`config.mk`:
```
export PLATFORM = asap7
export DESIGN_NAME = i2c_byte_master_ctrl
export DESIGN_NICKNAME = d
export VERILOG_FILES = /design/src/rtl/i2c_byte_master_ctrl_pkg.sv /design/src/rtl/i2c_quarter_tick.sv /design/src/rtl/i2c_byte_master_ctrl.sv
export SDC_FILE = /design/constraint.sdc
export NUM_CORES = 1
export LEC_CHECK = 0
export ABC_AREA = 0
export ABC_CLOCK_PERIOD_IN_PS = 430
export BUFFER_PORTS_ARGS = -buffer_cell BUFx2_ASAP7_75t_R
export CAP_MARGIN = 5
export CORE_ASPECT_RATIO = 1.5
export CORE_MARGIN = 1.2
export CORE_UTILIZATION = 45
export CORNER = TC
export DETAILED_ROUTE_END_ITERATION = 16
export PLACE_DENSITY = 0.8
export SYNTH_ARGS = -nofsm -noshare
export SYNTH_HDL_FRONTEND = slang
export SYNTH_HIERARCHICAL = 1
export SYNTH_MINIMUM_KEEP_SIZE = 0
export SYNTH_SLANG_ARGS = --single-unit
```
`constraint.sdc`:
```
# times in ps, capacitances in fF
create_clock -name clk_i -period 430 [get_ports clk_i]
set_clock_uncertainty 10 [all_clocks]
set_input_delay 21.5 -clock clk_i [delete_from_list [all_inputs] [get_ports clk_i]]
set_output_delay 21.5 -clock clk_i [all_outputs]
set_load 2 [all_outputs]
```
`src/rtl/i2c_byte_master_ctrl_pkg.sv`:
```
// Shared types and constants for the byte-level I2C master controller.
package i2c_byte_master_ctrl_pkg;

  localparam int unsigned QUARTERS_PER_BIT = 4;
  localparam int unsigned BITS_PER_BYTE    = 8;

  typedef enum logic [2:0] {
    CmdStart   = 3'd0,
    CmdStop    = 3'd1,
    CmdWrite   = 3'd2,
    CmdReadAck = 3'd3,
    CmdReadNak = 3'd4
  } i2c_cmd_t;

  typedef enum logic [1:0] {
    RspDone    = 2'd0,
    RspNak     = 2'd1,
    RspArbLost = 2'd2,
    RspErr     = 2'd3
  } i2c_rsp_t;

  typedef enum logic [2:0] {
    StIdle,
    StStart,
    StWbit,
    StWack,
    StRbit,
    StRack,
    StStop,
    StResp
  } i2c_mctrl_state_t;

  // Commands that are only meaningful while the controller owns the bus.
  function automatic logic cmd_is_bus_op(input logic [2:0] cmd);
    return cmd inside {CmdStop, CmdWrite, CmdReadAck, CmdReadNak};
  endfunction

endpackage

```
`src/rtl/i2c_quarter_tick.sv`:
```
// SCL quarter-period divider: counts 0..CLK_DIV-1, held at zero by clear or
// by a stretch-hold request, and pulses tick_o on the last count.
module i2c_quarter_tick #(
  parameter int unsigned CLK_DIV = 4
) (
  input  logic clk_i,
  input  logic rst_i,
  input  logic clr_i,
  input  logic hold_i,
  output logic tick_o
);

  localparam int unsigned CntW = $clog2(CLK_DIV);
  localparam logic [CntW-1:0] CntMax = CntW'(CLK_DIV - 1);

  logic [CntW-1:0] cnt_q, cnt_d;

  always_comb begin
    tick_o = !clr_i && !hold_i && (cnt_q == CntMax);
    if (clr_i || hold_i || (cnt_q == CntMax)) begin
      cnt_d = '0;
    end else begin
      cnt_d = cnt_q + 1'b1;
    end
  end

  always_ff @(posedge clk_i or posedge rst_i) begin
    if (rst_i) begin
      cnt_q <= '0;
    end else begin
      cnt_q <= cnt_d;
    end
  end

endmodule

```
`src/rtl/i2c_byte_master_ctrl.sv`:
```
// Byte-level I2C master: START/repeated START, WRITE, READ_ACK/NAK, STOP.
// Define I2C_CLK_STRETCH_EN to let a slave holding SCL low stall the divider.
module i2c_byte_master_ctrl
  import i2c_byte_master_ctrl_pkg::*;
#(
  parameter int unsigned CLK_DIV        = 4,
  parameter int unsigned I2C_DATA_WIDTH = 8
) (
  input  logic                      clk_i,
  input  logic                      rst_i,
  input  logic                      cmd_valid_i,
  output logic                      cmd_ready_o,
  input  logic [2:0]                cmd_i,
  input  logic [I2C_DATA_WIDTH-1:0] wdata_i,
  output logic                      rsp_valid_o,
  output logic [1:0]                rsp_o,
  output logic [I2C_DATA_WIDTH-1:0] rdata_o,
  output logic                      busy_o,
  input  logic                      scl_i,
  input  logic                      sda_i,
  output logic                      scl_o,
  output logic                      sda_o
);

  localparam int unsigned W = I2C_DATA_WIDTH;
  localparam logic [2:0] LastBit = 3'(BITS_PER_BYTE - 1);
  localparam logic [1:0] LastQ   = 2'(QUARTERS_PER_BIT - 1);

  i2c_mctrl_state_t state_q, state_d;
  logic [1:0]       quarter_q, quarter_d;
  logic [2:0]       bit_q, bit_d;
  logic [W-1:0]     shift_q, shift_d;
  logic             nak_q, nak_d;
  logic             scl_q, scl_d;
  logic             sda_q, sda_d;
  logic             busy_q, busy_d;
  logic             ready_q, ready_d;
  logic             rsp_valid_q, rsp_valid_d;
  i2c_rsp_t         rsp_q, rsp_d;
  logic [W-1:0]     rdata_q, rdata_d;

  logic     tick;
  logic     tick_clr;
  logic     stretch_hold;
  logic     fin;
  i2c_rsp_t fin_rsp;

`ifdef I2C_CLK_STRETCH_EN
  assign stretch_hold = scl_q && !scl_i;
`else
  logic unused_scl;
  assign unused_scl   = scl_i;
  assign stretch_hold = 1'b0;
`endif

  assign tick_clr = (state_q == StIdle) || (state_q == StResp);

  i2c_quarter_tick #(
    .CLK_DIV(CLK_DIV)
  ) u_quarter_tick (
    .clk_i (clk_i),
    .rst_i (rst_i),
    .clr_i (tick_clr),
    .hold_i(stretch_hold),
    .tick_o(tick)
  );

  always_comb begin
    state_d     = state_q;
    quarter_d   = quarter_q;
    bit_d       = bit_q;
    shift_d     = shift_q;
    nak_d       = nak_q;
    scl_d       = scl_q;
    sda_d       = sda_q;
    busy_d      = busy_q;
    ready_d     = ready_q;
    rsp_valid_d = 1'b0;
    rsp_d       = rsp_q;
    rdata_d     = rdata_q;
    fin         = 1'b0;
    fin_rsp     = RspDone;

    unique case (state_q)
      StIdle: begin
        if (cmd_valid_i && ready_q) begin
          ready_d   = 1'b0;
          quarter_d = '0;
          bit_d     = '0;
          if (cmd_i == CmdStart) begin
            state_d = StStart;
            sda_d   = 1'b1;
          end else if (!(busy_q && cmd_is_bus_op(cmd_i))) begin
            state_d = StResp;
          end else begin
            case (cmd_i)
              CmdWrite: begin
                state_d = StWbit;
                shift_d = wdata_i;
                scl_d   = 1'b0;
                sda_d   = wdata_i[W-1];
              end
              CmdStop: begin
                state_d = StStop;
                sda_d   = 1'b0;
              end
              default: begin
                state_d = StRbit;
                scl_d   = 1'b0;
                sda_d   = 1'b1;
                nak_d   = (cmd_i == CmdReadNak);
              end
            endcase
          end
        end
      end

      StResp: begin
        fin     = 1'b1;
        fin_rsp = RspErr;
      end

      StStart: begin
        if (tick) begin
          quarter_d = quarter_q + 2'd1;
          case (quarter_q)
            2'd0:    scl_d = 1'b1;
            2'd1:    sda_d = 1'b0;
            2'd2:    scl_d = 1'b0;
            default: begin
              busy_d = 1'b1;
              fin    = 1'b1;
            end
          endcase
        end
      end

      StWbit: begin
        if (tick) begin
          quarter_d = quarter_q + 2'd1;
          case (quarter_q)
            2'd0: scl_d = 1'b1;
            2'd2: begin
              // Released SDA seen low: another master owns the bus.
              if (sda_q && !sda_i) begin
                scl_d   = 1'b1;
                sda_d   = 1'b1;
                busy_d  = 1'b0;
                fin     = 1'b1;
                fin_rsp = RspArbLost;
              end else begin
                scl_d = 1'b0;
              end
            end
            LastQ: begin
              if (bit_q == LastBit) begin
                state_d = StWack;
                sda_d   = 1'b1;
              end else begin
                bit_d   = bit_q + 3'd1;
                shift_d = {shift_q[W-2:0], 1'b0};
                sda_d   = shift_q[W-2];
              end
            end
            default: ;
          endcase
        end
      end

      StWack: begin
        if (tick) begin
          quarter_d = quarter_q + 2'd1;
          case (quarter_q)
            2'd0: scl_d = 1'b1;
            2'd2: begin
              nak_d = sda_i;
              scl_d = 1'b0;
            end
            LastQ: begin
              fin     = 1'b1;
              fin_rsp = nak_q ? RspNak : RspDone;
            end
            default: ;
          endcase
        end
      end

      StRbit: begin
        if (tick) begin
          quarter_d = quarter_q + 2'd1;
          case (quarter_q)
            2'd0: scl_d = 1'b1;
            2'd2: begin
              shift_d = {shift_q[W-2:0], sda_i};
              scl_d   = 1'b0;
            end
            LastQ: begin
              if (bit_q == LastBit) begin
                state_d = StRack;
                sda_d   = nak_q;
              end else begin
                bit_d = bit_q + 3'd1;
              end
            end
            default: ;
          endcase
        end
      end

      StRack: begin
        if (tick) begin
          quarter_d = quarter_q + 2'd1;
          case (quarter_q)
            2'd0: scl_d = 1'b1;
            2'd2: scl_d = 1'b0;
            LastQ: begin
              sda_d   = 1'b1;
              rdata_d = shift_q;
              fin     = 1'b1;
            end
            default: ;
          endcase
        end
      end

      StStop: begin
        if (tick) begin
          quarter_d = quarter_q + 2'd1;
          case (quarter_q)
            2'd0:  scl_d = 1'b1;
            2'd1:  sda_d = 1'b1;
            LastQ: begin
              busy_d = 1'b0;
              fin    = 1'b1;
            end
            default: ;
          endcase
        end
      end
    endcase

    if (fin) begin
      state_d     = StIdle;
      ready_d     = 1'b1;
      rsp_valid_d = 1'b1;
      rsp_d       = fin_rsp;
    end
  end

  always_ff @(posedge clk_i or posedge rst_i) begin
    if (rst_i) begin
      state_q     <= StIdle;
      quarter_q   <= '0;
      bit_q       <= '0;
      shift_q     <= '0;
      nak_q       <= 1'b0;
      scl_q       <= 1'b1;
      sda_q       <= 1'b1;
      busy_q      <= 1'b0;
      ready_q     <= 1'b1;
      rsp_valid_q <= 1'b0;
      rsp_q       <= RspDone;
      rdata_q     <= '0;
    end else begin
      state_q     <= state_d;
      quarter_q   <= quarter_d;
      bit_q       <= bit_d;
      shift_q     <= shift_d;
      nak_q       <= nak_d;
      scl_q       <= scl_d;
      sda_q       <= sda_d;
      busy_q      <= busy_d;
      ready_q     <= ready_d;
      rsp_valid_q <= rsp_valid_d;
      rsp_q       <= rsp_d;
      rdata_q     <= rdata_d;
    end
  end

  assign cmd_ready_o = ready_q;
  assign rsp_valid_o = rsp_valid_q;
  assign rsp_o       = rsp_q;
  assign rdata_o     = rdata_q;
  assign busy_o      = busy_q;
  assign scl_o       = scl_q;
  assign sda_o       = sda_q;

endmodule

```
`asap7_excerpts/config.mk`:
```
# Some lines of asap7/config.mk
# A value set with ?= is a default, which the design's own settings replace.
export DONT_USE_CELLS          = *x1p*_ASAP7* *xp*_ASAP7*
export DONT_USE_CELLS          += SDF* ICG*
export IO_PLACER_H             ?= M4
export IO_PLACER_V             ?= M5
export PLACE_DENSITY ?= 0.60
export MIN_ROUTING_LAYER       ?= M2
export MIN_CLK_ROUTING_LAYER   ?= M4
export MAX_ROUTING_LAYER       ?= M7
```
`asap7_excerpts/tech.lef`:
```
# Some lines of asap7/lef/asap7_tech_1x_201209.lef
LAYER M1
  TYPE ROUTING ;
  DIRECTION VERTICAL ;
  PITCH 0.036 ;
  WIDTH 0.018 ;
END M1
LAYER M2
  TYPE ROUTING ;
  DIRECTION HORIZONTAL ;
  WIDTH 0.018 ;
  PITCH 0.045 0.036 ;
END M2
LAYER M3
  TYPE ROUTING ;
  DIRECTION VERTICAL ;
  PITCH 0.036 ;
  WIDTH 0.018 ;
END M3
LAYER M4
  TYPE ROUTING ;
  DIRECTION HORIZONTAL ;
  PITCH 0.048 ;
  WIDTH 0.024 ;
END M4
LAYER M5
  TYPE ROUTING ;
  DIRECTION VERTICAL ;
  PITCH 0.048 ;
  WIDTH 0.024 ;
END M5
LAYER M6
  TYPE ROUTING ;
  DIRECTION HORIZONTAL ;
  PITCH 0.064 ;
  WIDTH 0.032 ;
END M6
LAYER M7
  TYPE ROUTING ;
  DIRECTION VERTICAL ;
  PITCH 0.064 ;
  WIDTH 0.032 ;
  TYPE ROUTING ;
  DIRECTION VERTICAL ;
END M7
# Some lines of asap7/lef/asap7sc7p5t_28_R_1x_220121a.lef
SITE asap7sc7p5t
  CLASS CORE ;
  SIZE 0.054 BY 0.270 ;
END asap7sc7p5t
```
`asap7_excerpts/setRC.tcl`:
```
# Some lines of asap7/setRC.tcl
# kohm/um and fF/um, for estimates until the routed wires are extracted.
set_layer_rc -layer M2 -resistance 4.62311E-02 -capacitance 1.84542E-01
set_layer_rc -layer M3 -resistance 3.63251E-02 -capacitance 1.53955E-01
set_layer_rc -layer M4 -resistance 2.03083E-02 -capacitance 1.89434E-01
set_layer_rc -layer M5 -resistance 1.93005E-02 -capacitance 1.71593E-01
set_layer_rc -layer M6 -resistance 1.18619E-02 -capacitance 1.76146E-01
set_layer_rc -layer M7 -resistance 1.25311E-02 -capacitance 1.47030E-01
set_wire_rc -signal -resistance 3.23151E-02 -capacitance 1.73323E-01
set_wire_rc -clock -resistance 5.13971E-02 -capacitance 1.44549E-01
```
`asap7_excerpts/cells.lib`:
```
/* Excerpt of the cell library that the flow read, with its values unchanged. Cells: for some kinds
   of gate, the type with the most total area after synthesis of the first run. It also covers part
   of the worst setup path after layout of the first run. Some of that path's arcs have their delay
   table, with only the index points near the path's slews and loads. Of an arc's conditions, only
   those that set its delay on the path are kept. Further tables are examples, with their first few
   index points only. All files have the units and conditions of the first. Everything else is left
   out. */
/* asap7/lib/NLDM/asap7sc7p5t_AO_RVT_TT_nldm_211120.lib.gz */
library (asap7sc7p5t_AO_RVT_TT_nldm_211120) {
  delay_model : table_lookup;
  capacitive_load_unit (1,ff);
  leakage_power_unit : "1pW";
  time_unit : "1ps";
  voltage_unit : "1V";
  input_threshold_pct_fall : 50;
  input_threshold_pct_rise : 50;
  nom_temperature : 25;
  nom_voltage : 0.7;
  output_threshold_pct_fall : 50;
  output_threshold_pct_rise : 50;
  slew_lower_threshold_pct_fall : 10;
  slew_lower_threshold_pct_rise : 10;
  slew_upper_threshold_pct_fall : 90;
  slew_upper_threshold_pct_rise : 90;
  operating_conditions (PVT_0P7V_25C) {
    process : 1;
    temperature : 25;
    voltage : 0.7;
  }
  lu_table_template (delay_template_7x7_x1) {
    variable_1 : input_net_transition;
    variable_2 : total_output_net_capacitance;
  }
  cell (AO21x1_ASAP7_75t_R) {
    area : 0.08748;
    leakage_power () {
      value : 121.333;
    }
    pin (Y) {
      direction : output;
      function : "(A1 * A2) + (B)";
    }
    pin (A1) {
      direction : input;
      capacitance : 0.556025;
    }
    pin (A2) {
      direction : input;
      capacitance : 0.57002;
    }
    pin (B) {
      direction : input;
      capacitance : 0.570737;
    }
  }
  cell (AOI221x1_ASAP7_75t_R) {
    area : 0.20412;
    pin (Y) {
      direction : output;
      function : "(!A1 * !B1 * !C) + (!A1 * !B2 * !C) + (!A2 * !B1 * !C) + (!A2 * !B2 * !C)";
      timing () {
        related_pin : "C";
        timing_sense : negative_unate;
        timing_type : combinational;
        when : "(A1 * !A2 * B1 * !B2)";
        cell_rise (delay_template_7x7_x1) {
          index_1 ("20, 40, 80");
          index_2 ("0.72, 1.44");
          values ( \
            "16.8698, 21.1048", \
            "21.4078, 26.682", \
            "27.1031, 34.0933" \
          );
        }
      }
    }
    pin (A1) {
      direction : input;
      capacitance : 0.882277;
    }
    pin (A2) {
      direction : input;
      capacitance : 0.835462;
    }
    pin (B1) {
      direction : input;
      capacitance : 0.88196;
    }
    pin (B2) {
      direction : input;
      capacitance : 0.841105;
    }
    pin (C) {
      direction : input;
      capacitance : 0.869254;
    }
  }
}
/* asap7/lib/NLDM/asap7sc7p5t_INVBUF_RVT_TT_nldm_220122.lib.gz */
library (asap7sc7p5t_INVBUF_RVT_TT_nldm_211120) {
  lu_table_template (delay_template_7x7_x1) {
    variable_1 : input_net_transition;
    variable_2 : total_output_net_capacitance;
  }
  cell (INVx2_ASAP7_75t_R) {
    area : 0.05832;
    pin (Y) {
      direction : output;
      function : "!A";
      timing () {
        related_pin : "A";
        timing_sense : negative_unate;
        timing_type : combinational;
        cell_rise (delay_template_7x7_x1) {
          index_1 ("10, 20");
          index_2 ("5.76, 11.52");
          values ( \
            "16.9408, 28.3718", \
            "20.7805, 32.1129" \
          );
        }
      }
    }
    pin (A) {
      direction : input;
      capacitance : 1.19281;
    }
  }
}
/* asap7/lib/NLDM/asap7sc7p5t_OA_RVT_TT_nldm_211120.lib.gz */
library (asap7sc7p5t_OA_RVT_TT_nldm_211120) {
  cell (OA21x2_ASAP7_75t_R) {
    area : 0.10206;
    leakage_power () {
      value : 177.822;
    }
    pin (Y) {
      direction : output;
      function : "(A1 * B) + (A2 * B)";
    }
    pin (A1) {
      direction : input;
      capacitance : 0.554684;
    }
    pin (A2) {
      direction : input;
      capacitance : 0.584891;
    }
    pin (B) {
      direction : input;
      capacitance : 0.572654;
    }
  }
}
/* asap7/lib/NLDM/asap7sc7p5t_SEQ_RVT_TT_nldm_220123.lib */
library (asap7sc7p5t_SEQ_RVT_TT_nldm_220123) {
  lu_table_template (delay_template_7x7) {
    variable_1 : input_net_transition;
    variable_2 : total_output_net_capacitance;
  }
  power_lut_template (passive_power_template_7x1) {
    variable_1 : input_transition_time;
  }
  cell (DFFASRHQNx1_ASAP7_75t_R) {
    area : 0.37908;
    leakage_power () {
      value : 288.555;
    }
    pin (QN) {
      direction : output;
      function : "IQN";
      timing () {
        related_pin : "CLK";
        timing_sense : non_unate;
        timing_type : rising_edge;
        cell_fall (delay_template_7x7) {
          index_1 ("20, 40");
          index_2 ("1.44, 2.88");
          values ( \
            "63.2169, 72.3062", \
            "68.8819, 77.9739" \
          );
        }
      }
    }
    pin (CLK) {
      direction : input;
      capacitance : 0.462899;
      internal_power () {
        when : "(!D * !RESETN * !SETN * !QN)";
        rise_power (passive_power_template_7x1) {
          index_1 ("5, 10, 20");
          values ( \
            "0.267014, 0.264108, 0.259228" \
          );
        }
      }
    }
    pin (D) {
      direction : input;
      capacitance : 0.561679;
    }
    pin (RESETN) {
      direction : input;
      capacitance : 0.73979;
    }
    pin (SETN) {
      direction : input;
      capacitance : 1.07945;
    }
    ff (IQN,IQNN) {
      clear : "!SETN";
      clocked_on : "CLK";
      next_state : "!D";
      preset : "!RESETN";
    }
  }
}
/* asap7/lib/NLDM/asap7sc7p5t_SIMPLE_RVT_TT_nldm_211120.lib.gz */
library (asap7sc7p5t_SIMPLE_RVT_TT_nldm_211120) {
  lu_table_template (delay_template_7x7_x1) {
    variable_1 : input_net_transition;
    variable_2 : total_output_net_capacitance;
  }
  power_lut_template (power_template_7x7_x1) {
    variable_1 : input_transition_time;
    variable_2 : total_output_net_capacitance;
  }
  cell (AND3x2_ASAP7_75t_R) {
    area : 0.10206;
    pin (Y) {
      direction : output;
      function : "(A * B * C)";
      timing () {
        related_pin : "A";
        timing_sense : positive_unate;
        timing_type : combinational;
        cell_fall (delay_template_7x7_x1) {
          index_1 ("20, 40");
          index_2 ("1.44, 2.88");
          values ( \
            "21.6895, 24.5853", \
            "27.4956, 30.462" \
          );
        }
      }
    }
    pin (A) {
      direction : input;
      capacitance : 0.590458;
    }
    pin (B) {
      direction : input;
      capacitance : 0.550805;
    }
    pin (C) {
      direction : input;
      capacitance : 0.584114;
    }
  }
  cell (NAND2x1_ASAP7_75t_R) {
    area : 0.08748;
    leakage_power () {
      value : 91.2355;
    }
    pin (Y) {
      direction : output;
      function : "(!A) + (!B)";
      internal_power () {
        related_pin : "B";
        rise_power (power_template_7x7_x1) {
          index_1 ("5, 10, 20");
          index_2 ("0.72, 1.44, 2.88");
          values ( \
            "0.193895, 0.201608, 0.207855", \
            "0.186267, 0.19231, 0.1993", \
            "0.178721, 0.183319, 0.190284" \
          );
        }
      }
    }
    pin (A) {
      direction : input;
      capacitance : 0.990183;
    }
    pin (B) {
      direction : input;
      capacitance : 0.990331;
    }
  }
  cell (OR4x1_ASAP7_75t_R) {
    area : 0.10206;
    pin (Y) {
      direction : output;
      function : "(A) + (B) + (C) + (D)";
      timing () {
        related_pin : "B";
        timing_sense : positive_unate;
        timing_type : combinational;
        cell_fall (delay_template_7x7_x1) {
          index_1 ("5, 10, 20");
          index_2 ("0.72, 1.44, 2.88");
          values ( \
            "34.338, 38.4063, 45.0185", \
            "35.3552, 39.434, 46.0291", \
            "37.5363, 41.6042, 48.1986" \
          );
        }
      }
    }
    pin (A) {
      direction : input;
      capacitance : 0.596175;
    }
    pin (B) {
      direction : input;
      capacitance : 0.551855;
    }
    pin (C) {
      direction : input;
      capacitance : 0.547777;
    }
    pin (D) {
      direction : input;
      capacitance : 0.567232;
    }
  }
}
```
== Word-level counts from Yosys, hierarchy flattened ==
Index checks and enable logic that the tools add are counted.
Word-level totals
  input port bits: 16
  word-level logic and storage cells: 207
  bits in registers: 34
  memory bits (writable): 0
  output and inout port bits: 15
  memory bits (read-only): 0
  memories kept: 0
  bits in latches: 0
Operators by class
  bitwise operators: 0
  shift operators: 0
  eq/ne operators: 59
  reduce and logical (&&, ||, !) cells: 38
  add/sub/neg operators: 3
  div/mod/pow operators: 0
  order comparisons: 0
  muxes and demuxes: 94
  $mul: 0
Operators with widths (number)
  two-way mux 8 bit: 9
  two-way mux 1 bit: 50
  != test 2 bit, second input constant: 22
  two-way mux 3 bit: 14
  != test 3 bit, second input constant: 9
  case mux 8 bit (3 select lines): 1
  == test 3 bit, second input constant: 6
  != test 2 x 1 -> 1 bit, second input constant: 9
  AND reduction 8 bit: 2
  AND reduction 15 bit: 1
  == test 3 x 2 -> 1 bit, second input constant: 4
  two-way mux 2 bit: 6
  case mux 3 bit (2 select lines): 2
  nonzero test 4 bit: 3
  AND reduction 11 bit: 1
  case mux 1 bit (2 select lines): 5
  AND reduction 10 bit: 1
  nonzero test 2 bit: 5
  case mux 3 bit (3 select lines): 1
  case mux 1 bit (4 select lines): 2
  AND reduction 7 bit: 1
  == test 2 bit, second input constant: 3
  == test 3 x 1 -> 1 bit, second input constant: 2
  zero test 3 bit: 2
  22 further kinds: 33

== Logic depth before layout (Yosys ltp) ==
Gate-level depths: netlist of the first run.
  depth after elaboration: 8
  gate-level depth with buffers: 13
  mapped depth without buffers: 10

== By module ==
The synthesis of the first run kept the hierarchy.
Modules (own cells, without submodules)
  i2c_byte_master_ctrl: instances 1, sequential area each 12.131 um^2, area each 32.863 um^2, cells each 261
  i2c_quarter_tick: instances 1, sequential area each 0.758 um^2, area each 1.429 um^2, cells each 10

== Least setup slack after synthesis of the first run ==
No wires, ideal clock.
  kind: flip-flop to flip-flop
  start point: reg state_q[2]
  end point: reg shift_q[1]
  data required time: 401.2 ps
  stages on the path, launching flop included: 14
  path slack: -6.8 ps
  arrival time: 408.0 ps
  period minus slack after synthesis: 436.8 ps
  library setup time: 18.8 ps
  cell sequence: DFFASRHQNx1 -> BUFx3 -> AND3x1 -> AO21x1 -> OR4x1 -> INVx2 -> BUFx2 -> INVx1 -> AO221x1 -> OR4x1 -> BUFx6f -> BUFx12f -> NAND2x1 -> OA21x2
Between the ends
  word-level cells in the longest chain between the ends: 6
RTL lines
  start: declaration: line i2c_byte_master_ctrl.sv:29  | i2c_mctrl_state_t state_q, state_d;
  start signal: assignment: line i2c_byte_master_ctrl.sv:252  | state_q <= StIdle;
  start signal: assignment: line i2c_byte_master_ctrl.sv:265  | state_q <= state_d;
  == test 3 bit / zero test 3 bit (equally long branches): line i2c_byte_master_ctrl.sv:56  | assign tick_clr = (state_q == StIdle) || (state_q == StResp);
  logical OR 1 bit *: line i2c_byte_master_ctrl.sv:56
  named net tick_clr: line i2c_byte_master_ctrl.sv:43  | logic tick_clr;
  zero test 1 bit *: line i2c_quarter_tick.sv:19  | tick_o = !clr_i && !hold_i && (cnt_q == CntMax);
  logical AND 1 bit *: line i2c_quarter_tick.sv:19
  named net tick: line i2c_byte_master_ctrl.sv:42  | logic tick;
  != test 2 bit (no source line)
  AND reduction 10 bit (no source line) *
  end signal: assignment: line i2c_byte_master_ctrl.sv:268  | shift_q <= shift_d;
  end: declaration: line i2c_byte_master_ctrl.sv:32  | logic [W-1:0] shift_q, shift_d;
The timed path passes the listed nets; every way through them passes the cells marked *.
A chain may end at the register's enable or synchronous reset.

== Worst setup path in the final report of the first run ==
  start point: reg state_q[1]
  end point: reg shift_q[0]
The elaborated chain is that of the path after synthesis.

== The excerpt's cells in the synthesized netlist of the first run ==
Cells by type
  DFFASRHQNx1: number 34, area of all instances 12.889 um^2
  NAND2x1: number 38, area of all instances 3.324 um^2
  OA21x2: number 32, area of all instances 3.266 um^2
  AO21x1: number 20, area of all instances 1.750 um^2
  OR4x1: number 7, area of all instances 0.714 um^2
  AOI221x1: number 1, area of all instances 0.204 um^2
  INVx2: number 1, area of all instances 0.058 um^2
  other types (25): number 138, area of all instances 12.087 um^2
  all cells: number 271, area of all instances 34.292 um^2

== Cell delays on the worst setup path of the routed design of the first run ==
With extracted wires. A load is pins plus wire; the timer also models wire resistance, so a delay can differ from the table's value at that load.
Start of the path
  kind: flip-flop to flip-flop
  clock arrival at the launching flip-flop: 52.8 ps
Arc by arc
  DFFASRHQNx1: timing arc CLK->QN, transitions rise->fall, wire delay to the input 0.0 ps, input slew 33.4 ps, output load 2.53 fF, arc delay 73.8 ps, output arrival 126.6 ps
  AND3x2: timing arc A->Y, transitions fall->fall, wire delay to the input 0.2 ps, input slew 36.2 ps, output load 1.31 fF, arc delay 26.1 ps, output arrival 152.9 ps
  AO21x1: timing arc B->Y, transitions fall->fall, wire delay to the input 0.1 ps, input slew 9.1 ps, output load 1.78 fF, arc delay 26.0 ps, output arrival 178.9 ps
  OR4x1: timing arc B->Y, transitions fall->fall, wire delay to the input 0.2 ps, input slew 17.3 ps, output load 1.22 fF, arc delay 39.7 ps, output arrival 218.9 ps
  INVx2: timing arc A->Y, transitions fall->rise, wire delay to the input 0.1 ps, input slew 17.8 ps, output load 7.82 fF, arc delay 23.3 ps, output arrival 242.2 ps
  INVx1: timing arc A->Y, transitions rise->fall, wire delay to the input 1.3 ps, input slew 39.2 ps, output load 3.96 fF, arc delay 28.1 ps, output arrival 271.7 ps
  AO221x1: timing arc A1->Y, transitions fall->fall, wire delay to the input 0.2 ps, input slew 35.5 ps, output load 1.50 fF, arc delay 38.8 ps, output arrival 310.6 ps
  OR4x1: timing arc B->Y, transitions fall->fall, wire delay to the input 0.1 ps, input slew 17.9 ps, output load 0.76 fF, arc delay 37.3 ps, output arrival 348.0 ps
  BUFx3: timing arc A->Y, transitions fall->fall, wire delay to the input 0.1 ps, input slew 14.1 ps, output load 14.53 fF, arc delay 35.3 ps, output arrival 383.3 ps
  AOI221x1: timing arc C->Y, transitions fall->rise, wire delay to the input 0.5 ps, input slew 39.1 ps, output load 0.65 fF, arc delay 20.7 ps, output arrival 404.4 ps
  BUFx2: timing arc A->Y, transitions rise->rise, wire delay to the input 0.1 ps, input slew 25.2 ps, output load 1.18 fF, arc delay 23.0 ps, output arrival 427.5 ps
  AOI21x1: timing arc B->Y, transitions rise->fall, wire delay to the input 0.1 ps, input slew 9.8 ps, output load 0.73 fF, arc delay 8.3 ps, output arrival 435.8 ps
  BUFx2: timing arc A->Y, transitions fall->fall, wire delay to the input 0.1 ps, input slew 17.7 ps, output load 0.76 fF, arc delay 21.6 ps, output arrival 457.5 ps
At the end point
  arrival time: 457.5 ps
  data required time: 471.0 ps
  path slack: 13.5 ps

==> results of run 1 <==
[layout by cell type, fill, tap and decap left out, types with 2 or more instances in the layout]
cell type | synthesis | final
AND3x1 | 8 | 7
OAI21x1 | 4 | 4
AOI21x1 | 7 | 7
XOR2x2 | 2 | 2
AND4x1 | 4 | 4
OAI22x1 | 4 | 4
TIEHIx1 | 2 | 34
OR4x1 | 7 | 7
AO21x1 | 20 | 20
BUFx3 | 1 | 8
DFFASRHQNx1 | 34 | 34
AND2x2 | 17 | 17
TIELOx1 | 1 | 2
AO32x1 | 3 | 3
BUFx2 | 10 | 51
OR3x1 | 10 | 10
NOR2x1 | 11 | 11
NAND2x1 | 38 | 38
XNOR2x2 | 2 | 2
OR2x2 | 4 | 4
INVx1 | 33 | 33
AO221x1 | 2 | 2
OA211x2 | 6 | 6
OA21x2 | 32 | 32
[metal layers]
metal | vias up | track usage | wire length, microns
M7 | - | 0 | 0
M6 | 0 | 0 | 0
M5 | 0 | 0.02009 | 21
M4 | 22 | 0.01792 | 53
M3 | 155 | 0.1640 | 391
M2 | 1406 | 0.1385 | 223
M1 | 1024 | - | -
[synthesized netlist by cell type]
cell / instances / share of area
BUFx4f: 1 / 0.0034
AO32x1: 3 / 0.010
TIELOx1: 1 / 0.0013
AND2x4: 1 / 0.0043
BUFx12f: 1 / 0.0077
BUFx3: 1 / 0.0026
INVx2: 1 / 0.0017
XNOR2x2: 2 / 0.0094
OAI22x1: 4 / 0.017
AOI221x1: 1 / 0.0060
AO221x1: 2 / 0.0085
DFFASRHQNx1: 34 / 0.38
AND4x1: 4 / 0.012
AO22x1: 1 / 0.0038
INVx1: 33 / 0.042
OA21x2: 32 / 0.095
TIEHIx1: 2 / 0.0026
AND2x2: 17 / 0.043
NAND2x1: 38 / 0.097
OR2x2: 4 / 0.010
BUFx2: 10 / 0.021
BUFx6f: 2 / 0.0085
AND3x1: 8 / 0.020
OA211x2: 6 / 0.020
OR3x1: 10 / 0.026
AOI21x1: 7 / 0.024
OR5x1: 1 / 0.0034
OAI21x1: 4 / 0.014
AO21x1: 20 / 0.051
OR4x1: 7 / 0.021
NOR2x1: 11 / 0.028
XOR2x2: 2 / 0.0094
[stage by stage]
stage          power, mW  area (sq um)    util  worst slack [ps]  hold WS (ps)
3_3_place_gp      0.4523         39.35  0.5283             46.43         14.11
4_1_cts           0.5097         41.03  0.5508             17.88         7.004
2_1_floorplan     0.4329         35.75       -            0.7320        -4.535
3_5_place_dp      0.4560         39.35  0.5283             42.74         14.26
5_1_grt           0.5299         41.03  0.5508             3.778         5.327
6_report          0.5107         41.03  0.5508             13.46         7.583
[timing repair]
item,4_1_cts,5_1_grt
gates resized for setup,0,0
endpoints found under the hold margin,39,0
hold buffers,15,0
setup buffers,0,0
[cell type report]
| cell class | count | share of cell area |
|---|---|---|
| multi-input combinational | 185 | 0.4460 |
| sequential | 34 | 0.3141 |
| timing repair buffer | 52 | 0.09524 |
| tap | 78 | 0.05544 |
| tie | 36 | 0.03838 |
| inverter | 34 | 0.03660 |
| clock buffer | 7 | 0.01244 |
| clock inverter | 1 | 0.001777 |
[worst paths after layout]
kind | from | cells after the start | end
worst max-delay path | state_q[1] | 12 | shift_q[0]
worst min-delay path | cmd_valid_i | 3 | cmd_ready_o
worst max register to register | state_q[1] | 12 | shift_q[0]
worst min register to register | cmd_ready_o | 1 | cmd_ready_o
max in group asynchronous | rst_i | 5 | cmd_ready_o
min in group asynchronous | rst_i | 6 | u_quarter_tick/cnt_q[1]
[tightest hold or removal path: stages]
cell,delay (ps)
BUFx2,16
AND3x1,38
OAI21x1,14
[flip-flops by register name, summed over array words and instances (netlist names)]
signal,flops
rsp_valid_o,1
rsp_o,2
nak_q,1
bit_q,3
sda_o,1
rdata_o,8
state_q,3
shift_q,8
cmd_ready_o,1
scl_o,1
quarter_q,2
u_quarter_tick/cnt_q,2
busy_o,1
[where the power goes]
group          internal, mW  leakage [nW]  total, mW  switching, mW
combinational         0.144          23.3      0.304          0.159
sequential            0.123          5.78      0.158         0.0348
clock                0.0173         0.554     0.0495         0.0321
[logic make-up (layout without fill, tap and decap cells)]
logic type | Yosys count | in the layout | synth area share
other | 3 | 36 | 0.003827
flip-flops | 34 | 34 | 0.3759
XOR/XNOR | 4 | 4 | 0.01871
AND/OR/NAND/NOR | 101 | 101 | 0.2649
AO/OA/AOI/OAI | 80 | 80 | 0.2496
buffers and inverters | 49 | 94 | 0.08716
==> flow_metrics.tcl, run 1 <==
set metrics [dict create \
    arrival_ps 458 \
    grt_pass1_wl_microns 1126 \
    clkLatencyLatePin_ps 53 \
    yosys_warnings 33 \
    io_buffers 29 \
    period_needed_ps 416.5 \
    wl_per_cell_microns 1.614 \
    setup_viol_count_final 0 \
    die_h_microns 13.09 \
    required_ps 471 \
    final-hold-violation-count 0 \
    first_pass_iters 4 \
    critPathMaxStageDelay_ps 74 \
    drive_gt1_frac 0.3610 \
    p_leak_nw 29.66 \
    grt_usage 0.07075 \
    cts_tree "built" \
    die-area_sq_um 124.7 \
    syn-cell-area_sq_um 34.29 \
    post-route-drc-count 0 \
    ir_drop_mv 2.820 \
    end_kind "register" \
    core_sq_um 74.49 \
    synth-seq-cells 34 \
    diodes 0 \
    start_util 0.4604 \
    slew_headroom 0.5563 \
    grt_overflow 0 \
    ant_nets 0 \
    syn_avg_cell_area_sq_um 0.1265 \
    fillers 402 \
    vias_per_cell 6.105 \
    num_rows 39 \
    drt_wl_total_microns 689 \
    crit_type "reg -> reg" \
    synth_cells 271 \
    area_delta_synth_final_pct 19.64 \
    worstMarginPinSlew_ps 142.0 \
    clk_pin_slew_ps 33 \
    dr_total_vias 2607 \
    fmax_ghz 2.401 \
    grt_max_degree 33 \
    first_iter_violations 69 \
    r2r_slack_ps 13 \
    post-route-period-util 0.9687 \
    cts.htree.levels 2 \
    maxCapViolCount 0 \
    slowest_stage "DFFASRHQNx1" \
    critPathTopFamily "buffers and inverters" \
    grt_setup_unrepaired "no" \
    cp-start-kind "register" \
    path_buf_inv 5 \
    path_max_fanout 16 \
    drv_slew 0 \
    die_x_microns 9.527 \
    power.density_nw_per_um2 12450 \
    seq_area_sq_um 12.89 \
    synth_cell_type_count 32 \
    dp.final_hpwl_microns 516 \
    cts_made_buffers 5 \
    num_io_pins 31 \
    ys_seq_area_frac 0.3759 \
    setup_tns_ps 0 \
    grt_pass1_vias 2474 \
    clock-sinks 34 \
    hp-class "in -> reg" \
    outcome "completed" \
    multiInputGateArea_sq_um 18.30 \
    finalNonFillerCells 427 \
    gp_congestion 0.5173 \
    fin_nets 364 \
    path_cells "AND3x2, AO21x1, OR4x1, INVx2, INVx1, AO221x1, OR4x1, BUFx3, AOI221x1, BUFx2, AOI21x1, BUFx2" \
    cts_buffer_depth 2 \
    cts_root_buffer "BUFx2" \
    dpl.cell_count 404 \
]
Power figures use the tool's default switching activity.
==> inputs of run 2 (changes only) <==
--- a/config.mk
+++ b/config.mk
@@ -6,7 +6,7 @@
 export NUM_CORES = 1
 export LEC_CHECK = 0
 export ABC_AREA = 0
-export ABC_CLOCK_PERIOD_IN_PS = 430
+export ABC_CLOCK_PERIOD_IN_PS = 410
 export BUFFER_PORTS_ARGS = -buffer_cell BUFx2_ASAP7_75t_R
 export CAP_MARGIN = 5
 export CORE_ASPECT_RATIO = 1.5
@@ -14,7 +14,7 @@
 export CORE_UTILIZATION = 45
 export CORNER = TC
 export DETAILED_ROUTE_END_ITERATION = 16
-export PLACE_DENSITY = 0.8
+export PLACE_DENSITY = 0.78
 export SYNTH_ARGS = -nofsm -noshare
 export SYNTH_HDL_FRONTEND = slang
 export SYNTH_HIERARCHICAL = 1
==> constraint.sdc (replaced) <==
# times in ps, capacitances in fF
create_clock -name clk_i -period 410 [get_ports clk_i]
set_clock_uncertainty 10 [all_clocks]
set_input_delay 20.5 -clock clk_i [delete_from_list [all_inputs] [get_ports clk_i]]
set_output_delay 20.5 -clock clk_i [all_outputs]
set_load 2 [all_outputs]
==> run 2 against run 1 <==
Against the previous run:
- count of clock-buffer cells in the layout is 1 lower
- non-clock buffer count is 2 higher
- power is 5.4% higher
- critical endpoint unchanged
- sequential share of layout area is 0.21 points lower
- via count is 1.2% lower
- core utilization is 0.37 points higher
- sequential power is 6% higher
- routed wire length is 1.3% lower
- combinational power is 5% higher
- fmax is 4.7% higher
- cell count stayed put
==> flow_metrics.tcl, run 2 (synthesized netlist as in run 1, its figures left out) <==
set metrics [dict create \
    grt_usage 0.07015 \
    grt_setup_unrepaired "no" \
    layout_commonest_cell "BUFx2" \
    worstMarginPinSlew_ps 182.4 \
    combPwrFrac 0.596 \
    cts_tree "built" \
    clkLatencyLatePin_ps 51 \
    whs_ps 1.961 \
    maxCapViolCount 0 \
    cts_buffer_depth 2 \
    path_max_fanout 16 \
    final-hold-violation-count 0 \
    end_kind "register" \
    reg2regPathDepth 12 \
    setup_tns_ps 0 \
    cts_root_buffer "BUFx2" \
    drt_wl_total_microns 680 \
    p_sw_mw 0.2337 \
    dr_total_vias 2575 \
    die_h_microns 13.09 \
    internal_power_mw 0.3043 \
    post-route-drc-count 0 \
    die-area_sq_um 124.7 \
    grt_overflow 0 \
    power.density_nw_per_um2 13030 \
    clk_pin_slew_ps 29 \
    vias_per_cell 6.030 \
    gp_congestion 0.5472 \
    required_ps 448 \
    core_sq_um 74.49 \
    grt_pass1_wl_microns 1120 \
    first_pass_iters 4 \
    period_needed_ps 397.8 \
    arrival_ps 436 \
    drv_slew 0 \
    dp.final_hpwl_microns 526 \
    first_iter_violations 64 \
    mostFrequentLayoutCells "48 x BUFx2, 38 x NAND2x1, 34 x DFFASRHQNx1, 34 x TIEHIx1" \
    num_io_pins 31 \
    die_x_microns 9.527 \
    grt_max_degree 22 \
    cp-start-kind "register" \
    clkPwrFrac 0.094 \
    setup_viol_count_final 0 \
    hp-class "in -> async" \
    outcome "completed" \
    ir_drop_mv 3.160 \
    cts.htree.levels 2 \
    post-route-period-util 0.9701 \
    diodes 0 \
    crit_type "reg -> reg" \
    p_leak_nw 30.37 \
    fin_nets 366 \
    wl_per_cell_microns 1.593 \
    seq_power_share 0.310 \
    num_rows 39 \
    fmax_ghz 2.514 \
    cts_made_buffers 5 \
    io_buffers 29 \
    swShare 0.4344 \
    start_util 0.4604 \
    drive_gt1_frac 0.3639 \
    slew_headroom 0.4299 \
    fillers 423 \
    grt_pass1_vias 2501 \
    ant_nets 0 \
    area_delta_synth_final_pct 20.45 \
    clock-sinks 34 \
]
==> run 2: cell count changes in the layout (fill, tap and decap cells not counted), sizes merged <==
cell and change:
BUF +1, INV -1
==> run 2: path summary, 6_finish.rpt <==
path,startpoint,to,slack [ps]
max reg2reg,state_q[0],shift_q[0],12
max,state_q[0],shift_q[0],12
min in group clk_i,cmd_valid_i,cmd_ready_o,8
max in group asynchronous,rst_i,shift_q[4],273
min,rst_i,u_quarter_tick/cnt_q[1],2
min reg2reg,cmd_ready_o,cmd_ready_o,45
==> run 2: timing repair <==
| item | in CTS | in global routing |
|---|---|---|
| hold endpoints to repair | 8 | 2 |
| gates resized for setup | 0 | 0 |
| setup buffers | 0 | 0 |
| hold buffers | 12 | 2 |
| endpoints found under the setup margin | 0 | 0 |
==> run 2: area by class of cell <==
type | count | area, sq um | share of cell area
Multi-Input combinational cell | 185 | 18.40 | 0.4455
Sequential cell | 34 | 12.89 | 0.3120
Timing Repair Buffer | 54 | 4.097 | 0.09919
Tap cell | 78 | 2.274 | 0.05507
Tie cell | 36 | 1.575 | 0.03812
Inverter | 34 | 1.531 | 0.03706
Clock buffer | 6 | 0.5395 | 0.01306
==> run 2: worst max-delay path, cell delays in order (launching register included) <==
cell         delay, ps
DFFASRHQNx1         75
AND3x4              36
AO21x1              28
OR4x1               41
INVx2               13
INVx3               11
AO221x1             34
OR4x1               37
BUFx3               34
AOI221x1            20
BUFx2               23
AOI21x1              8
BUFx2               21
==> run 2: power groups by stage <==
stage | Combinational, mW | Sequential, mW | Clock [mW]
2_1_floorplan | 0.298 | 0.160 | 0
3_5_place_dp | 0.313 | 0.170 | 0
3_3_place_gp | 0.311 | 0.169 | 0
6_report | 0.320 | 0.167 | 0.0506
4_1_cts | 0.319 | 0.167 | 0.0516
5_1_grt | 0.335 | 0.169 | 0.0554
==> run 2: stage by stage <==
stage | cell area, sq um | cells | setup WS [ps] | power [mW] | util
after floorplan | 36.01 | 304 | 0.7251 | 0.4581 | -
after global placement | 39.75 | 407 | 40.34 | 0.4795 | 0.5336
after detailed placement | 39.75 | 407 | 38.49 | 0.4827 | 0.5336
after CTS | 41.16 | 425 | 14.43 | 0.5379 | 0.5526
after global routing | 41.31 | 427 | 2.142 | 0.5597 | 0.5545
final | 41.31 | 427 | 12.24 | 0.5380 | 0.5545
==> run 2: metal layers <==
metal,share of wire,up-vias,global-route usage,wire [microns]
M2,0.34,1397,0.1367,229
M3,0.57,129,0.1655,385
M7,0,-,0,0
M6,0,0,0,0
M1,-,1026,-,-
M5,0.026,0,0.01634,18
M4,0.069,23,0.01825,47
==> inputs of run 3 (changes only) <==
--- a/config.mk
+++ b/config.mk
@@ -15,8 +15,7 @@
 export CORNER = TC
 export DETAILED_ROUTE_END_ITERATION = 16
 export PLACE_DENSITY = 0.78
+export RECOVER_POWER = 50
 export SYNTH_ARGS = -nofsm -noshare
 export SYNTH_HDL_FRONTEND = slang
-export SYNTH_HIERARCHICAL = 1
-export SYNTH_MINIMUM_KEEP_SIZE = 0
 export SYNTH_SLANG_ARGS = --single-unit
==> run 3 against run 2 <==
Against the previous run:
- clock power rose by 6.7%
- routed wire length rose by 9.4%
- via count rose by 6.8%
- first-iteration DRC count rose by 44%
- largest power group unchanged
==> flow_metrics.tcl, run 3 <==
set metrics [dict create \
    outcome "completed" \
    fin_area_sq_um 42.30 \
    crit_type "reg -> reg" \
    maxCapViolCount 0 \
    first_pass_iters 4 \
    synth_cells 272 \
    cts_made_buffers 5 \
    synth_simple_gate_area_frac 0.2688 \
    num_rows 39 \
    clkLatencyLatePin_ps 54 \
    arrival_ps 377 \
    synth_xor_xnor_area_share 0.01792 \
    slew_headroom 0.5178 \
    die-area_sq_um 129.0 \
    fmax_ghz 2.866 \
    syn-cell-area_sq_um 35.79 \
    io_buffers 29 \
    clk_pin_slew_ps 37 \
    wl_per_cell_microns 1.763 \
    synth_comb_area_leader "compound AO/OA/AOI/OAI gates" \
    place_area_sq_um 41.03 \
    synth_common_cells "34 x DFFASRHQNx1, 30 x OA21x2, 28 x INVx1" \
    path_max_fanout 19 \
    grt_pass1_wl_microns 1236 \
    drt_wl_total_microns 744 \
    core_sq_um 76.20 \
    diodes 0 \
    synthFlopType "DFFASRHQNx1" \
    async_flop_share 1.000 \
    gp_congestion 0.5301 \
    ir_drop_mv 5.106 \
    worstMarginPinSlew_ps 154.3 \
    first_iter_violations 92 \
    mostFrequentLayoutCells "45 x BUFx2, 34 x DFFASRHQNx1, 34 x TIEHIx1" \
    post-route-period-util 0.8511 \
    yosysMostFrequentCell "DFFASRHQNx1" \
    seq_area_sq_um 12.89 \
    grt_overflow 0 \
    drv_slew 0 \
    dr_wl_m3_microns 429 \
    ant_nets 0 \
    grt_usage 0.07397 \
    dp.final_hpwl_microns 570.6 \
    vias_per_cell 6.514 \
    drive_gt1_frac 0.3605 \
    layout_commonest_cell "BUFx2" \
    cp-start-kind "register" \
    p_leak_nw 27.91 \
    cts_tree "built" \
    die_h_microns 13.32 \
    dr_total_vias 2749 \
    setup_viol_count_final 0 \
    final-hold-violation-count 0 \
    yosysTopAreaCell "DFFASRHQNx1" \
    cts.htree.levels 2 \
    cts_root_buffer "BUFx2" \
    cts_buffer_depth 2 \
    end_kind "register" \
    synth-seq-cells 34 \
    ys_seq_area_frac 0.3601 \
    die_x_microns 9.682 \
    synth_cell_type_count 36 \
    grt_setup_unrepaired "no" \
    hp-class "in -> reg" \
    setup_tns_ps 0 \
    synth-compound-area-share 0.2733 \
    area_delta_synth_final_pct 18.17 \
    yosys_warnings 1 \
    fin_nets 359 \
    synth_area_leaders "DFFASRHQNx1 36%, OA21x2 8.6%, NAND2x1 5.1%, AO21x1 4.4%, AOI21x1 3.9%" \
    grt_pass1_vias 2597 \
    synth-adder-area-share 0 \
    grt_max_degree 35 \
    m2Wirelength_microns 235 \
    syn_avg_cell_area_sq_um 0.1316 \
    num_io_pins 31 \
    start_util 0.4698 \
    fillers 423 \
    required_ps 438 \
    clock-sinks 34 \
    multiInputGateArea_sq_um 20.05 \
    yosys.area.top_type_share 0.3601 \
    power.density_nw_per_um2 18360 \
    dr_wl_m4_microns 61 \
    period_needed_ps 348.9 \
    post-route-drc-count 0 \
]
## run 3: changes by cell type after synthesis, sizes merged, moves of 3 or more
cell	change
OR3	+5
INV	-5
OA31	+4
NAND2	-17
NOR2	+6
OR2	+6
AND4	+3
NOR3	+3
AOI21	+5
AND2	-7
## run 3: repair_timing
action,4_1_cts,5_1_grt
setup buffers,0,0
hold buffers,9,1
endpoints found under the hold margin,41,1
resized for setup,0,0
## run 3: power breakdown
| part | total (mW) | internal, mW | switching (mW) |
|---|---|---|---|
| Sequential | 0.214 | 0.169 | 0.0450 |
| Combinational | 0.509 | 0.234 | 0.275 |
| Clock | 0.0540 | 0.0161 | 0.0380 |
## run 3: worst paths after layout
kind	start	to	slack [ps]	cells past startpoint
max	state_q[1]	shift_q[0]	61	6
max in group asynchronous	rst_i	cmd_ready_o	279	5
min	wdata_i[4]	shift_q[4]	2	5
max reg2reg	state_q[1]	shift_q[0]	61	6
min in group asynchronous	rst_i	rsp_o[1]	37	5
min reg2reg	rsp_o[0]	rsp_o[0]	44	1
## run 3: routing by layer
metal	global-route usage	share of wire	vias to the layer above
M4	0.01700	0.082	21
M7	0	0	-
M6	0	0	0
M5	0.01619	0.024	0
M1	-	-	1049
M3	0.1741	0.58	169
M2	0.1459	0.32	1510
## run 3: cell families after synthesis
family,Yosys count
compound gates,86
xor+xnor,4
buf+inv,45
flops,34
other cells,1
simple gates,102
## run 3: worst max-delay path: stages (launching register included)
cell	delay [ps]
DFFASRHQNx1	67
BUFx6f	32
AND3x1	44
OA31x2	44
AO221x1	57
NOR2x2	41
OA21x2	32
## run 3: final cells by class
type,instances,area share
multi-input cells,192,0.4740
flip-flops and latches,34,0.3047
repair buffers,47,0.08756
well taps,78,0.05377
tie cells,34,0.03516
inverters,29,0.03033
clock buffers,5,0.008618
clock inverters,3,0.005860
## run 3: metrics by stage
| step | utilization | worst slack, ps | hold slack (ps) | std cells | power [mW] |
|---|---|---|---|---|---|
| after floorplan | - | 110.1 | 31.07 | 305 | 0.6593 |
| after global placement | 0.5385 | 70.99 | 41.43 | 404 | 0.7136 |
| after detailed placement | 0.5385 | 69.39 | 40.96 | 404 | 0.7222 |
| after CTS | 0.5551 | 64.77 | 0.3627 | 421 | 0.7763 |
| after global routing | 0.5551 | 51.27 | 0.8117 | 422 | 0.8067 |
| final | 0.5551 | 61.07 | 2.460 | 422 | 0.7767 |
